[src/rtl/bram_arb_pkg.sv]
// Shared types and helpers for the node-storage bram arbiter and its round-robin picker.
package bram_arb_pkg;

  localparam int MAX_REQ = 8;

  function automatic int ptr_width(input int n);
    return (n <= 1) ? 1 : $clog2(n);
  endfunction

  // Wide enough for any legal requester count so the picker stays reusable.
  localparam int PTR_WIDTH = ptr_width(MAX_REQ);

  typedef logic [PTR_WIDTH-1:0] req_id_t;

  // Wrap by compare so non-power-of-two requester counts work.
  function automatic req_id_t next_ptr(input req_id_t id, input int n);
    return (int'(id) >= n - 1) ? req_id_t'(0) : id + req_id_t'(1);
  endfunction

endpackage

[src/rtl/bram_arbiter_if.sv]
// Requester channels plus bram bus of the node-storage arbiter; slave = arbiter side.
interface bram_arbiter_if #(
  parameter int NUM_REQ    = 3,
  parameter int ADDR_WIDTH = 10,
  parameter int DATA_WIDTH = 32
);
  logic [NUM_REQ-1:0]            req_valid;
  logic [NUM_REQ-1:0]            req_ready;
  logic [NUM_REQ-1:0]            req_write;
  logic [NUM_REQ*ADDR_WIDTH-1:0] req_addr;
  logic [NUM_REQ*DATA_WIDTH-1:0] req_wdata;
  logic [NUM_REQ-1:0]            resp_valid;
  logic [DATA_WIDTH-1:0]         resp_data;
  logic [ADDR_WIDTH-1:0]         mem_address;
  logic                          mem_write_enable;
  logic [DATA_WIDTH-1:0]         mem_write_data;
  logic [DATA_WIDTH-1:0]         mem_read_data;

  modport slave (
    input  req_valid, req_write, req_addr, req_wdata, mem_read_data,
    output req_ready, resp_valid, resp_data, mem_address, mem_write_enable, mem_write_data
  );

  modport master (
    output req_valid, req_write, req_addr, req_wdata, mem_read_data,
    input  req_ready, resp_valid, resp_data, mem_address, mem_write_enable, mem_write_data
  );
endinterface

[src/rtl/bram_arbiter_rr_pick.sv]
// rr_pick: combinational round-robin select, first set request at or after ptr (mod N).
module rr_pick
  import bram_arb_pkg::*;
#(
  parameter int N = 3
) (
  input  logic [N-1:0] req_i,
  input  req_id_t      ptr_i,
  output logic [N-1:0] grant_o,
  output req_id_t      id_o,
  output logic         any_o
);

  logic [PTR_WIDTH:0] sum;
  logic [PTR_WIDTH:0] idx;
  logic               hit;

  // Scan N slots starting at ptr; first valid slot wins.
  always_comb begin
    grant_o = '0;
    id_o    = req_id_t'(0);
    any_o   = 1'b0;
    sum     = '0;
    idx     = '0;
    hit     = 1'b0;
    for (int k = 0; k < N; k++) begin
      sum = {1'b0, ptr_i} + (PTR_WIDTH+1)'(k);
      idx = (sum >= (PTR_WIDTH+1)'(N)) ? sum - (PTR_WIDTH+1)'(N) : sum;
      for (int j = 0; j < N; j++) begin
        hit        = !any_o && (idx == (PTR_WIDTH+1)'(j)) && req_i[j];
        grant_o[j] = grant_o[j] | hit;
        id_o       = hit ? req_id_t'(j) : id_o;
        any_o      = any_o | hit;
      end
    end
  end

endmodule

[src/rtl/bram_arbiter.sv]
// Round-robin arbiter sharing one single-port bram among NUM_REQ requesters.
// Define BRAM_ARB_PERF_EN to add per-requester grant/stall counters.
module bram_arbiter
  import bram_arb_pkg::*;
#(
  parameter int NUM_REQ    = 3,
  parameter int ADDR_WIDTH = 10,
  parameter int DATA_WIDTH = 32
) (
  input  logic                 clk,
  input  logic                 rst,
  bram_arbiter_if.slave        bus
`ifdef BRAM_ARB_PERF_EN
  ,
  output logic [NUM_REQ*32-1:0] grant_count,
  output logic [NUM_REQ*32-1:0] stall_count
`endif
);

  logic [NUM_REQ-1:0]    req_gated;
  logic [NUM_REQ-1:0]    grant;
  req_id_t               win_id;
  logic                  any_grant;
  logic                  win_is_write;

  req_id_t               ptr_q, ptr_d;
  logic                  rd_pend_q, rd_pend_d;
  req_id_t               rd_id_q, rd_id_d;

  logic [ADDR_WIDTH-1:0] mem_addr_mux;
  logic [DATA_WIDTH-1:0] mem_wdata_mux;
  logic                  mem_we_mux;
  logic [NUM_REQ-1:0]    resp_vec;

  // Requests are masked during reset so nothing is granted or written.
  assign req_gated = rst ? '0 : bus.req_valid;

  rr_pick #(.N(NUM_REQ)) u_pick (
    .req_i   (req_gated),
    .ptr_i   (ptr_q),
    .grant_o (grant),
    .id_o    (win_id),
    .any_o   (any_grant)
  );

  assign win_is_write = |(grant & bus.req_write);

  // OR-mux of the winner's slice; zeros when nobody is granted.
  always_comb begin
    mem_addr_mux  = '0;
    mem_wdata_mux = '0;
    mem_we_mux    = 1'b0;
    for (int i = 0; i < NUM_REQ; i++) begin
      mem_addr_mux  = mem_addr_mux  | (grant[i] ? bus.req_addr[i*ADDR_WIDTH +: ADDR_WIDTH] : '0);
      mem_wdata_mux = mem_wdata_mux | (grant[i] ? bus.req_wdata[i*DATA_WIDTH +: DATA_WIDTH] : '0);
      mem_we_mux    = mem_we_mux    | (grant[i] & bus.req_write[i]);
    end
  end

  always_comb begin
    ptr_d     = any_grant ? next_ptr(win_id, NUM_REQ) : ptr_q;
    rd_pend_d = any_grant && !win_is_write;
    rd_id_d   = (any_grant && !win_is_write) ? win_id : rd_id_q;
  end

  always_ff @(posedge clk or posedge rst) begin
    if (rst) begin
      ptr_q     <= req_id_t'(0);
      rd_pend_q <= 1'b0;
      rd_id_q   <= req_id_t'(0);
    end else begin
      ptr_q     <= ptr_d;
      rd_pend_q <= rd_pend_d;
      rd_id_q   <= rd_id_d;
    end
  end

  always_comb begin
    resp_vec = '0;
    for (int i = 0; i < NUM_REQ; i++) begin
      resp_vec[i] = rd_pend_q && (rd_id_q == req_id_t'(i));
    end
  end

  assign bus.req_ready        = grant;
  assign bus.mem_address      = mem_addr_mux;
  assign bus.mem_write_data   = mem_wdata_mux;
  assign bus.mem_write_enable = mem_we_mux;
  assign bus.resp_valid       = resp_vec;
  assign bus.resp_data        = bus.mem_read_data;

`ifdef BRAM_ARB_PERF_EN
  for (genvar g = 0; g < NUM_REQ; g++) begin : g_perf
    logic [31:0] grant_cnt_q, grant_cnt_d;
    logic [31:0] stall_cnt_q, stall_cnt_d;

    // Saturating counters: stop at all-ones instead of wrapping.
    always_comb begin
      grant_cnt_d = (grant[g] && (grant_cnt_q != 32'hFFFF_FFFF)) ? grant_cnt_q + 32'd1 : grant_cnt_q;
      stall_cnt_d = (req_gated[g] && !grant[g] && (stall_cnt_q != 32'hFFFF_FFFF))
                    ? stall_cnt_q + 32'd1 : stall_cnt_q;
    end

    always_ff @(posedge clk or posedge rst) begin
      if (rst) begin
        grant_cnt_q <= 32'd0;
        stall_cnt_q <= 32'd0;
      end else begin
        grant_cnt_q <= grant_cnt_d;
        stall_cnt_q <= stall_cnt_d;
      end
    end

    assign grant_count[g*32 +: 32] = grant_cnt_q;
    assign stall_count[g*32 +: 32] = stall_cnt_q;
  end
`endif

endmodule

[src/flat_wrapper.sv]
// flat-port wrapper written by rule: the top's interface ports become plain ports
module bram_arbiter_flat import bram_arb_pkg::*;
#(
  parameter int NUM_REQ    = 3,
  parameter int ADDR_WIDTH = 10,
  parameter int DATA_WIDTH = 32
)
  (clk, rst, bus_req_valid, bus_req_write, bus_req_addr, bus_req_wdata, bus_mem_read_data, bus_req_ready, bus_resp_valid, bus_resp_data, bus_mem_address, bus_mem_write_enable, bus_mem_write_data);
  bram_arbiter_if #(.NUM_REQ(NUM_REQ), .ADDR_WIDTH(ADDR_WIDTH), .DATA_WIDTH(DATA_WIDTH)) bus_i ();
  input  logic clk;
  input  logic rst;
  input wire logic [$bits(bus_i.req_valid)-1:0] bus_req_valid;
  input wire logic [$bits(bus_i.req_write)-1:0] bus_req_write;
  input wire logic [$bits(bus_i.req_addr)-1:0] bus_req_addr;
  input wire logic [$bits(bus_i.req_wdata)-1:0] bus_req_wdata;
  input wire logic [$bits(bus_i.mem_read_data)-1:0] bus_mem_read_data;
  output wire logic [$bits(bus_i.req_ready)-1:0] bus_req_ready;
  output wire logic [$bits(bus_i.resp_valid)-1:0] bus_resp_valid;
  output wire logic [$bits(bus_i.resp_data)-1:0] bus_resp_data;
  output wire logic [$bits(bus_i.mem_address)-1:0] bus_mem_address;
  output wire logic [$bits(bus_i.mem_write_enable)-1:0] bus_mem_write_enable;
  output wire logic [$bits(bus_i.mem_write_data)-1:0] bus_mem_write_data;
  assign bus_i.req_valid = bus_req_valid;
  assign bus_i.req_write = bus_req_write;
  assign bus_i.req_addr = bus_req_addr;
  assign bus_i.req_wdata = bus_req_wdata;
  assign bus_i.mem_read_data = bus_mem_read_data;
  assign bus_req_ready = bus_i.req_ready;
  assign bus_resp_valid = bus_i.resp_valid;
  assign bus_resp_data = bus_i.resp_data;
  assign bus_mem_address = bus_i.mem_address;
  assign bus_mem_write_enable = bus_i.mem_write_enable;
  assign bus_mem_write_data = bus_i.mem_write_data;
  bram_arbiter #(.NUM_REQ(NUM_REQ), .ADDR_WIDTH(ADDR_WIDTH), .DATA_WIDTH(DATA_WIDTH)) u_core (.clk(clk), .rst(rst), .bus(bus_i));
endmodule
[config.mk]
export PLATFORM = ihp-sg13g2
export DESIGN_NAME = bram_arbiter_flat
export DESIGN_NICKNAME = d
export VERILOG_FILES = /design/src/rtl/bram_arb_pkg.sv /design/src/rtl/bram_arbiter_if.sv /design/src/rtl/bram_arbiter_rr_pick.sv /design/src/rtl/bram_arbiter.sv /design/src/flat_wrapper.sv
export SDC_FILE = /design/constraint.sdc
export NUM_CORES = 1
export LEC_CHECK = 0
export BUFFER_PORTS_ARGS = -buffer_cell sg13g2_buf_2
export CORE_MARGIN = 20
export CORE_UTILIZATION = 31
export DETAILED_ROUTE_END_ITERATION = 6
export GPL_TIMING_DRIVEN = 0
export MAX_ROUTING_LAYER = Metal4
export PLACE_DENSITY_LB_ADDON = 0.1
export SYNTH_ARGS = -nofsm -noshare
export SYNTH_HDL_FRONTEND = slang
export SYNTH_SLANG_ARGS = --single-unit
[constraint.sdc]
create_clock -name clk -period 1.85 [get_ports clk]
set_input_delay 0.37 -clock clk [delete_from_list [all_inputs] [get_ports clk]]
set_output_delay 0.37 -clock clk [all_outputs]
set_load 0.05 [all_outputs]
=== After elaboration in Yosys (flattened, before gate mapping) ===
Cells that the tools add are included.

* Register bits: 7
* Input bits: 166
* Word-level logic and storage cells: 99
* Output and inout bits: 81

* Add/sub/neg operators: 6
* Muxes and demuxes: 19
* Eq/ne operators: 8
* Reduce and logical (&&, ||, !) cells: 35
* Bitwise gates (word level): 24
* Order comparisons: 4

{| class="wikitable"
|+ Operator list
! cell !! count
|-
| $mux W32 || 3
|-
| $or A32 B32 Y32 || 2
|-
| $mux W10 || 3
|-
| $logic_and A1 B1 Y1 || 21
|-
| $or A10 B10 Y10 || 2
|-
| $or A1 B1 Y1 || 16
|-
| $eq A4 B1 Y1 const B || 3
|-
| $eq A4 B2 Y1 const B || 3
|-
| $logic_not A4 Y1 || 3
|-
| $mux W2 || 6
|-
| $mux W4 || 3
|-
| $logic_not A1 Y1 || 9
|-
| $mux W3 || 3
|-
| $ge A4 B2 Y1 const B || 2
|-
| $sub A4 B2 Y4 const B || 2
|-
| $ge A3 B2 Y1 const B || 2
|-
| $add A3 B1 Y4 const B || 1
|-
| $add A3 B2 Y4 const B || 1
|-
| $sub A3 B2 Y4 const B || 1
|-
| $add A3 B1 Y3 const B || 1
|-
| $and A1 B1 Y1 || 3
|-
| $and A3 B3 Y3 || 1
|-
| $eq A3 B1 Y1 const B || 1
|-
| $eq A3 B2 Y1 const B || 1
|-
| other kinds (3) || 3
|}

=== Depth between registers and ports, before layout ===
Gate-level depths: netlist of the first run.

* Depth in word-level cells: 40
* Mapped depth: 7
* Gate-level depth less buffers: 5

=== By module ===
From an unflattened synthesis of the first run, not the netlist that was laid out.

* Cell total of the unflattened synthesis: 230
* Area, all modules: 2195.5 um2

{| class="wikitable"
|+ By module, submodules not included
! module !! area each (um2) !! cells an instance !! sequential area each (um2) !! times used
|-
| bram_arbiter || 1963.4 || 204 || 293.9 || 1
|-
| rr_pick || 232.2 || 26 || 0.0 || 1
|}

=== Least setup slack after synthesis of the first run ===
No wires, ideal clock.

* Path kind: input -> output
* From: input port rst
* To: output port bus_mem_address[1]
* Slack: 0.090 ns
* Buffers on the path: 2
* Data required time: 1.480 ns
* Data arrival time: 1.390 ns
* Cell stages on the path: 7
* Cells stage by stage: inv_1 nand2_1 a221oi_1 buf_1 buf_1 a22oi_1 nand2_1

* Elaborated cells between the ends (all ways): 44
* Classes of those cells: 4 x mux; 15 x bitwise; 25 x reduce/logical

{| class="wikitable"
|+ RTL lines
! item !! line !! RTL
|-
| start: declaration || flat_wrapper.sv:11 || <nowiki>input logic rst;</nowiki>
|-
| $mux W3 (*) || bram_arbiter.sv:36 || <nowiki>assign req_gated = rst ? '0 : bus.req_valid;</nowiki>
|-
| $logic_and A1 B1 Y1 || bram_arbiter_rr_pick.sv:30 || <nowiki>hit = !any_o && (idx == (PTR_WIDTH+1)'(j)) && req_i[j];</nowiki>
|-
| $logic_not A1 Y1 || bram_arbiter_rr_pick.sv:30 ||
|-
| $logic_and A1 B1 Y1 (2 in series) || bram_arbiter_rr_pick.sv:30 ||
|-
| $or A1 B1 Y1 || bram_arbiter_rr_pick.sv:33 || <nowiki>any_o = any_o | hit;</nowiki>
|-
| $logic_not A1 Y1 || bram_arbiter_rr_pick.sv:30 ||
|-
| $logic_and A1 B1 Y1 (2 in series) || bram_arbiter_rr_pick.sv:30 ||
|-
| $or A1 B1 Y1 || bram_arbiter_rr_pick.sv:33 ||
|-
| [9 not listed] || n/a ||
|-
| $logic_and A1 B1 Y1 (2 in series) || bram_arbiter_rr_pick.sv:30 ||
|-
| $or A1 B1 Y1 || bram_arbiter_rr_pick.sv:33 ||
|-
| $logic_not A1 Y1 || bram_arbiter_rr_pick.sv:30 ||
|-
| $logic_and A1 B1 Y1 (2 in series) || bram_arbiter_rr_pick.sv:30 ||
|-
| $or A1 B1 Y1 (*) || bram_arbiter_rr_pick.sv:31 || <nowiki>grant_o[j] = grant_o[j] | hit;</nowiki>
|-
| via bus_req_ready[0] || flat_wrapper.sv:17 || <nowiki>output wire logic [$bits(bus_i.req_ready)-1:0] bus_req_ready;</nowiki>
|-
| $mux W10 (*) || bram_arbiter.sv:54 || <nowiki>mem_addr_mux = mem_addr_mux | (grant[i] ? bus.req_addr[i*ADDR_WIDTH +: ADDR_WIDTH] : '0);</nowiki>
|-
| $or A10 B10 Y10 (*) (2 in series) || bram_arbiter.sv:54 ||
|-
| end: declaration || flat_wrapper.sv:20 || <nowiki>output wire logic [$bits(bus_i.mem_address)-1:0] bus_mem_address;</nowiki>
|}

The timed path passes the listed nets; every way through them passes the cells marked *.

=== Worst setup path in the final report of the first run ===
* From: input port bus_req_valid[2]
* To: output port bus_mem_write_data[16]

* Word-level cells in the longest chain between the ends: 29
* Elaborated cells between the ends (all ways): 37
* Classes of those cells: 4 x mux; 14 x bitwise; 19 x reduce/logical

{| class="wikitable"
|+ Ends and longest elaborated chain
! item !! line !! RTL
|-
| start: declaration || flat_wrapper.sv:12 || <nowiki>input wire logic [$bits(bus_i.req_valid)-1:0] bus_req_valid;</nowiki>
|-
| $mux W3 (*) || bram_arbiter.sv:36 ||
|-
| $logic_and A1 B1 Y1 || bram_arbiter_rr_pick.sv:30 ||
|-
| $or A1 B1 Y1 || bram_arbiter_rr_pick.sv:33 ||
|-
| $logic_not A1 Y1 || bram_arbiter_rr_pick.sv:30 ||
|-
| $logic_and A1 B1 Y1 (2 in series) || bram_arbiter_rr_pick.sv:30 ||
|-
| $or A1 B1 Y1 || bram_arbiter_rr_pick.sv:33 ||
|-
| $logic_not A1 Y1 || bram_arbiter_rr_pick.sv:30 ||
|-
| $logic_and A1 B1 Y1 (2 in series) || bram_arbiter_rr_pick.sv:30 ||
|-
| [9 not listed] || n/a ||
|-
| $logic_not A1 Y1 || bram_arbiter_rr_pick.sv:30 ||
|-
| $logic_and A1 B1 Y1 (2 in series) || bram_arbiter_rr_pick.sv:30 ||
|-
| $or A1 B1 Y1 || bram_arbiter_rr_pick.sv:33 ||
|-
| $logic_not A1 Y1 || bram_arbiter_rr_pick.sv:30 ||
|-
| $logic_and A1 B1 Y1 (2 in series) || bram_arbiter_rr_pick.sv:30 ||
|-
| $or A1 B1 Y1 || bram_arbiter_rr_pick.sv:31 ||
|-
| $mux W32 || bram_arbiter.sv:55 || <nowiki>mem_wdata_mux = mem_wdata_mux | (grant[i] ? bus.req_wdata[i*DATA_WIDTH +: DATA_WIDTH] : '0);</nowiki>
|-
| $or A32 B32 Y32 (*) || bram_arbiter.sv:55 ||
|-
| end: declaration || flat_wrapper.sv:22 || <nowiki>output wire logic [$bits(bus_i.mem_write_data)-1:0] bus_mem_write_data;</nowiki>
|}

Mark *: on every way between the ends. The rest lies on a longest branch, timed or not.

==> out/qor.yml, run 1 <==
status:
  outcome: "completed"
synthesis:
  netlist_area_mm2: 0.00201
  syn_inst: 211
  synth_top_area_share: 0.311
  synth_sequential_area_ratio: 0.122
  yosysWarnings: 1
  synth-seq-cells: 5
  yosysUniqueCellTypes: 20
  synth.largest_area_cell: "nand2_1"
  synth_area_leaders: "nand2_1, a22oi_1, buf_1, dfrbpq_1, buf_2"
  ys.flop_type: "dfrbpq_1"
  syn_area_per_cell_um2: 9.51
  syn-num-nets: 377
setup_path:
  critPathLaunchType: "input port"
  required_ns: 1.48
  critical_path_class: "input port to output pin"
  worstPathMaxFanout: 8
  reg2reg_depth: 7
  cp-end-kind: "output pin"
  critical_path_arrival_ns: 1.47
  r2r_slack_ns: 0.58
power:
  p_per_area_mw_per_mm2: 220
  peakVddDrop_mv: 4.22
  leakage_nw: 142
  total_power_mw: 0.987
timing:
  min_period_ns: 1.84
  fin_crit_sh: 0.995
  finalHoldViolations: 0
  fmax_ghz: 0.543
  relSlewSlack: 0.894
  hold_slack_ns: 0.331
  drv_fanout: 0
  finalSetupViolCount: 0
  slew_violations: 0
  worst_slack_ns: 0.00850
  clock_skew_ns: 0.00382
  max_slew.worst_pin.slew_ns: 0.267
cells_and_area:
  diodes: 0
  drive_above_1_share: 0.554
  layoutNonFillerInstCount: 444
  area_growth_pct: 124
  fin_nets: 611
routing:
  postRouteAntennaNets: 0
  avgRoutedWirePerCell_um: 29.8
  routed_via_density: 5.08
  routed_wl_um: 13200
  drc_errors: 0
  drt_iter0_drc: 101
  drtPass1Iterations: 4
  vias: 2257
global_routing:
  antenna_found_initial: 0
  grt_pass1_vias: 2281
  grt_usage: 0.164
  grt_pass1_wl_um: 18000
  grt-ovfl-total: 0
  grt_max_degree: 9
min_path:
  min_path_cells: 2
  hold_class: "register to register"
clock_tree:
  h-tree-depth: 1
  root_buffer: "buf_4"
  clk_latency_ns: 0.16
  clk_pin_slew_ns: 0.03
  cts_buffer_depth: 2
  numCtsBuffers: 3
  numClockSinks: 5
  cts_tree: "done"
placed_design:
  dp_hpwl_um: 11700
  port_buffers: 214
  dp.cells: 439
  place_ws_ns: -0.216
  place_congestion: 0.865
floorplanning:
  coreArea_mm2: 0.00606
  taps: 0
  die-width_um: 120
  start_util: 0.331
  io_pins: 247
  fp.dieArea_mm2: 0.0145
  fp.dieH_um: 120
  num_rows: 20
run:
  cap_viol_max_count: 0
critical path: stages:
cell     delay (ns)
buf_2          0.07
nor2b_2        0.09
o21ai_1        0.08
and4_1         0.22
buf_8          0.10
buf_8          0.07
buf_2          0.08
buf_4          0.12
a22oi_1        0.09
nand2_1        0.05
buf_4          0.13
through the flow:
step | util | setup TNS (ns) | cell area [um2]
finish | 0.740 | 0 | 4490
global route | 0.740 | -0.145 | 4490
CTS | 0.703 | 0 | 4260
detailed placement | 0.668 | -5.47 | 4050
global placement | 0.651 | -0.0106 | 3950
floorplan | - | 0 | 2010
synth_stat cells (2+ instances only):
cell      instances
buf_2             6
o21ai_1           4
buf_1            40
nor2b_2           2
nand2_1          86
inv_1             5
a221oi_1          3
nor3_1            2
dfrbpq_1          5
nand2b_1          5
mux2_1            2
a22oi_1          43
worst paths after layout:
check	startpoint	endpoint
worst max register to register	u_core.ptr_q[1]$_DFFE_PP0P_	u_core.rd_id_q[0]$_DFFE_PP0P_
worst max-delay path	bus_req_valid[2]	bus_mem_write_data[16]
worst min-delay path	u_core.ptr_q[0]$_DFFE_PP0P_	u_core.ptr_q[0]$_DFFE_PP0P_
worst min register to register	u_core.ptr_q[0]$_DFFE_PP0P_	u_core.ptr_q[0]$_DFFE_PP0P_
min in group asynchronous	rst	u_core.ptr_q[0]$_DFFE_PP0P_
max in group asynchronous	rst	u_core.ptr_q[1]$_DFFE_PP0P_
repair_timing:
item | 4_1_cts | 5_1_grt
gates resized for setup | 36 | 34
setup endpoints to repair | 35 | 35
pin swaps | 0 | 1
hold buffers | 0 | 0
setup buffers | 0 | 1
gates cloned | 0 | 0
report_power, final:
part           internal [mW]  total (mW)  switching [mW]
Combinational          0.297       0.719           0.422
Sequential             0.164       0.174         0.00948
Clock                 0.0607      0.0936          0.0328
area by class of cell:
cell class / instances / area (um2)
plain buffers: 47 / 379
clock buffers: 3 / 43.5
clock inverters: 1 / 5.44
fillers: 318 / 1570
inverters: 5 / 29.0
multi-input cells: 154 / 1380
flip-flops and latches: 5 / 247
repair buffers: 229 / 2400
logic make-up after synthesis:
kind of cell	synth area share
muxes	0.0181
AOI/OAI and AO/OA	0.277
and+or+nand+nor	0.390
DFF	0.122
buffers and inverters	0.193
layer usage:
| metal | up-vias | wire length, um | track usage |
|---|---|---|---|
| Metal1 | 1161 | - | - |
| Metal2 | 1045 | 7010 | 0.295 |
| Metal3 | 51 | 5860 | 0.188 |
| Metal4 | 0 | 362 | 0 |
| Metal5 | - | 0 | - |
sequential cells by signal (all words and copies together), names as in the netlist:
register / cells
u_core.rd_id_q: 2
u_core.ptr_q: 2
u_core.rd_pend_q: 1
layout by cell type, fill, tap and decap left out:
master,n
nand2_2,2
o21ai_1,4
nor3_1,2
dfrbpq_1,4
buf_8,17
buf_1,39
a21oi_1,1
nand3b_1,1
inv_1,5
nor2_1,1
buf_2,202
a22oi_1,43
or2_1,1
nand2b_1,5
or3_1,1
inv_2,1
buf_4,21
nor2b_2,2
nand2_1,84
and3_1,1
dfrbpq_2,1
and4_1,1
a221oi_1,3
mux2_1,2
(Power assumes the default switching activity.)
==> run 2, diff against run 1 <==
--- a/config.mk
+++ b/config.mk
@@ -11,7 +11,7 @@
 export DETAILED_ROUTE_END_ITERATION = 6
 export GPL_TIMING_DRIVEN = 0
 export MAX_ROUTING_LAYER = Metal4
-export PLACE_DENSITY_LB_ADDON = 0.1
+export PLACE_DENSITY_LB_ADDON = 0.12
 export SYNTH_ARGS = -nofsm -noshare
 export SYNTH_HDL_FRONTEND = slang
 export SYNTH_SLANG_ARGS = --single-unit
==> constraint.sdc (replaced) <==
create_clock -name clk -period 2.2 [get_ports clk]
set_input_delay 0.44 -clock clk [delete_from_list [all_inputs] [get_ports clk]]
set_output_delay 0.44 -clock clk [all_outputs]
set_load 0.05 [all_outputs]
==> run 2 against run 1 <==
  * Die area unchanged
  * Combinational power shrank 26%
  * Global-route usage fell by 1.8 points
  * Cell count is 0.23% lower
  * Power down 24%
  * Sequential power is 16% lower
  * Highest routed layer unchanged
  * Clock skew fell by 0.0022 ns
  * Largest power group unchanged
  * Critical path depth unchanged
  * Flip-flop and latch count unchanged
  * Register-to-register slack gained 0.31 ns
  * Critical path type unchanged
==> out/qor.yml, run 2 (synthesized netlist as in run 1, its figures left out) <==
floorplanning:
  taps: 0
  coreArea_mm2: 0.00606
  start_util: 0.331
  die-width_um: 120
  fp.dieArea_mm2: 0.0145
  fp.dieH_um: 120
  num_rows: 20
  io_pins: 247
cells_and_area:
  layoutNonFillerInstCount: 443
  post-route-util: 0.678
  mostFrequentLayoutCell: "buf_2"
  layout.cells.most_common_list: "buf_2, nand2_1, buf_1"
  fin_nets: 610
  drive_above_1_share: 0.521
  area_growth_pct: 105
  diodes: 0
  top_regs: "u_core.ptr_q (2), u_core.rd_id_q (2), u_core.rd_pend_q (1)"
min_path:
  hp-start: "u_core.rd_id_q[1]$_DFFE_PP0P_"
  hold_class: "register to register"
timing:
  min_period_ns: 2.08
  finalHoldViolations: 0
  max_slew.worst_pin.slew_ns: 0.250
  finalSetupViolCount: 0
  relSlewSlack: 0.900
  clock_skew_ns: 0.00163
  drv_fanout: 0
  setup-tns-final_ns: 0
  rsz0062_at_grt: "no"
  fin_crit_sh: 0.947
  fmax_ghz: 0.480
  slew_violations: 0
setup_path:
  rr_startpoint: "u_core.ptr_q[0]$_DFFE_PP0P_"
  critical_path_arrival_ns: 1.64
  cp-end-kind: "output pin"
  cp-startpoint: "bus_req_valid[2]"
  critical_path_class: "input port to output pin"
  worstPathMaxFanout: 8
  required_ns: 1.76
  critPathLaunchType: "input port"
clock_tree:
  cts_tree: "done"
  numCtsBuffers: 3
  h-tree-depth: 1
  cts_buffer_depth: 2
  clk_latency_ns: 0.16
  root_buffer: "buf_4"
  clk_pin_slew_ns: 0.03
  cts_hold_buffers: 0
  numClockSinks: 5
status:
  outcome: "completed"
power:
  leakage_nw: 150
  peakVddDrop_mv: 3.40
  p_per_area_mw_per_mm2: 182
placed_design:
  dp.cells: 439
  dp_hpwl_um: 10900
  port_buffers: 214
  place_congestion: 0.836
routing:
  drc_errors: 0
  routed_via_density: 4.69
  drt_iter0_drc: 147
  postRouteAntennaNets: 0
  drtPass1Iterations: 4
  routed_wl_um: 11900
  avgRoutedWirePerCell_um: 26.8
  vias: 2077
global_routing:
  grt-ovfl-total: 0
  grt_usage: 0.146
  antenna_found_initial: 0
  grt_max_degree: 9
  grt_pass1_wl_um: 15900
  grt_pass1_vias: 2109
run:
  cap_viol_max_count: 0
-- run 2: cell types whose count changed in the layout (fill, tap and decap cells not counted) --
cell / delta
buf_2: +22
buf_4: -17
buf_8: -17
buf_1: +11
nand2_1: +2
nand2_2: -2
dfrbpq_1: +1
dfrbpq_2: -1
-- run 2: worst max-delay path: stages --
cell and delay [ns]:
buf_2 0.07, nor2b_2 0.09, o21ai_1 0.08, and4_1 0.18, buf_2 0.09, buf_2 0.12, buf_2 0.10, buf_1 0.16
a22oi_1 0.11, nand2_1 0.05, buf_2 0.15
-- run 2: report_power, final --
part           switching (mW)  internal (mW)
sequential            0.00802          0.138
clock                  0.0234         0.0509
combinational           0.339          0.190
-- run 2: layout make-up --
| class | instances | area (um2) |
|---|---|---|
| Inverter | 5 | 29.0 |
| Clock buffer | 3 | 43.5 |
| Buffer | 47 | 359 |
| Clock inverter | 1 | 5.44 |
| Timing Repair Buffer | 228 | 2050 |
| Sequential cell | 5 | 245 |
| Multi-Input combinational cell | 154 | 1380 |
| Fill cell | 361 | 1950 |
-- run 2: per-stage QoR --
step | hold slack [ns] | instance area (um2) | total power [mW] | setup WS (ns)
floorplan | 0.309 | 2010 | 0.467 | 0.300
global placement | 0.322 | 3950 | 0.661 | 0.171
detailed placement | 0.323 | 4050 | 0.674 | 0.0186
CTS | 0.336 | 4100 | 0.750 | 0.0130
global route | 0.343 | 4110 | 0.784 | 0.0122
finish | 0.335 | 4110 | 0.749 | 0.117
-- run 2: path summary, 6_finish.rpt --
kind / slack (ns) / cells after the start / end
max: 0.12 / 11 / bus_mem_write_data[21]
min: 0.34 / 1 / u_core.rd_id_q[1]$_DFFE_PP0P_
max reg2reg: 0.89 / 7 / u_core.rd_id_q[1]$_DFFE_PP0P_
min reg2reg: 0.34 / 1 / u_core.rd_id_q[1]$_DFFE_PP0P_
max in group asynchronous: 1.60 / 2 / u_core.rd_id_q[0]$_DFFE_PP0P_
min in group asynchronous: 0.58 / 2 / u_core.ptr_q[0]$_DFFE_PP0P_
-- run 2: layer usage --
metal   wire length, um  GRT usage  vias to the layer above
Metal1                -          -                     1163
Metal2             5750      0.242                      880
Metal3             5870      0.183                       34
Metal4              247          0                        0
Metal5                0          -                        -
-- run 2: repair_timing --
action,CTS,global route
setup buffers,0,0
endpoints found under the setup margin,0,37
resized for setup,0,5
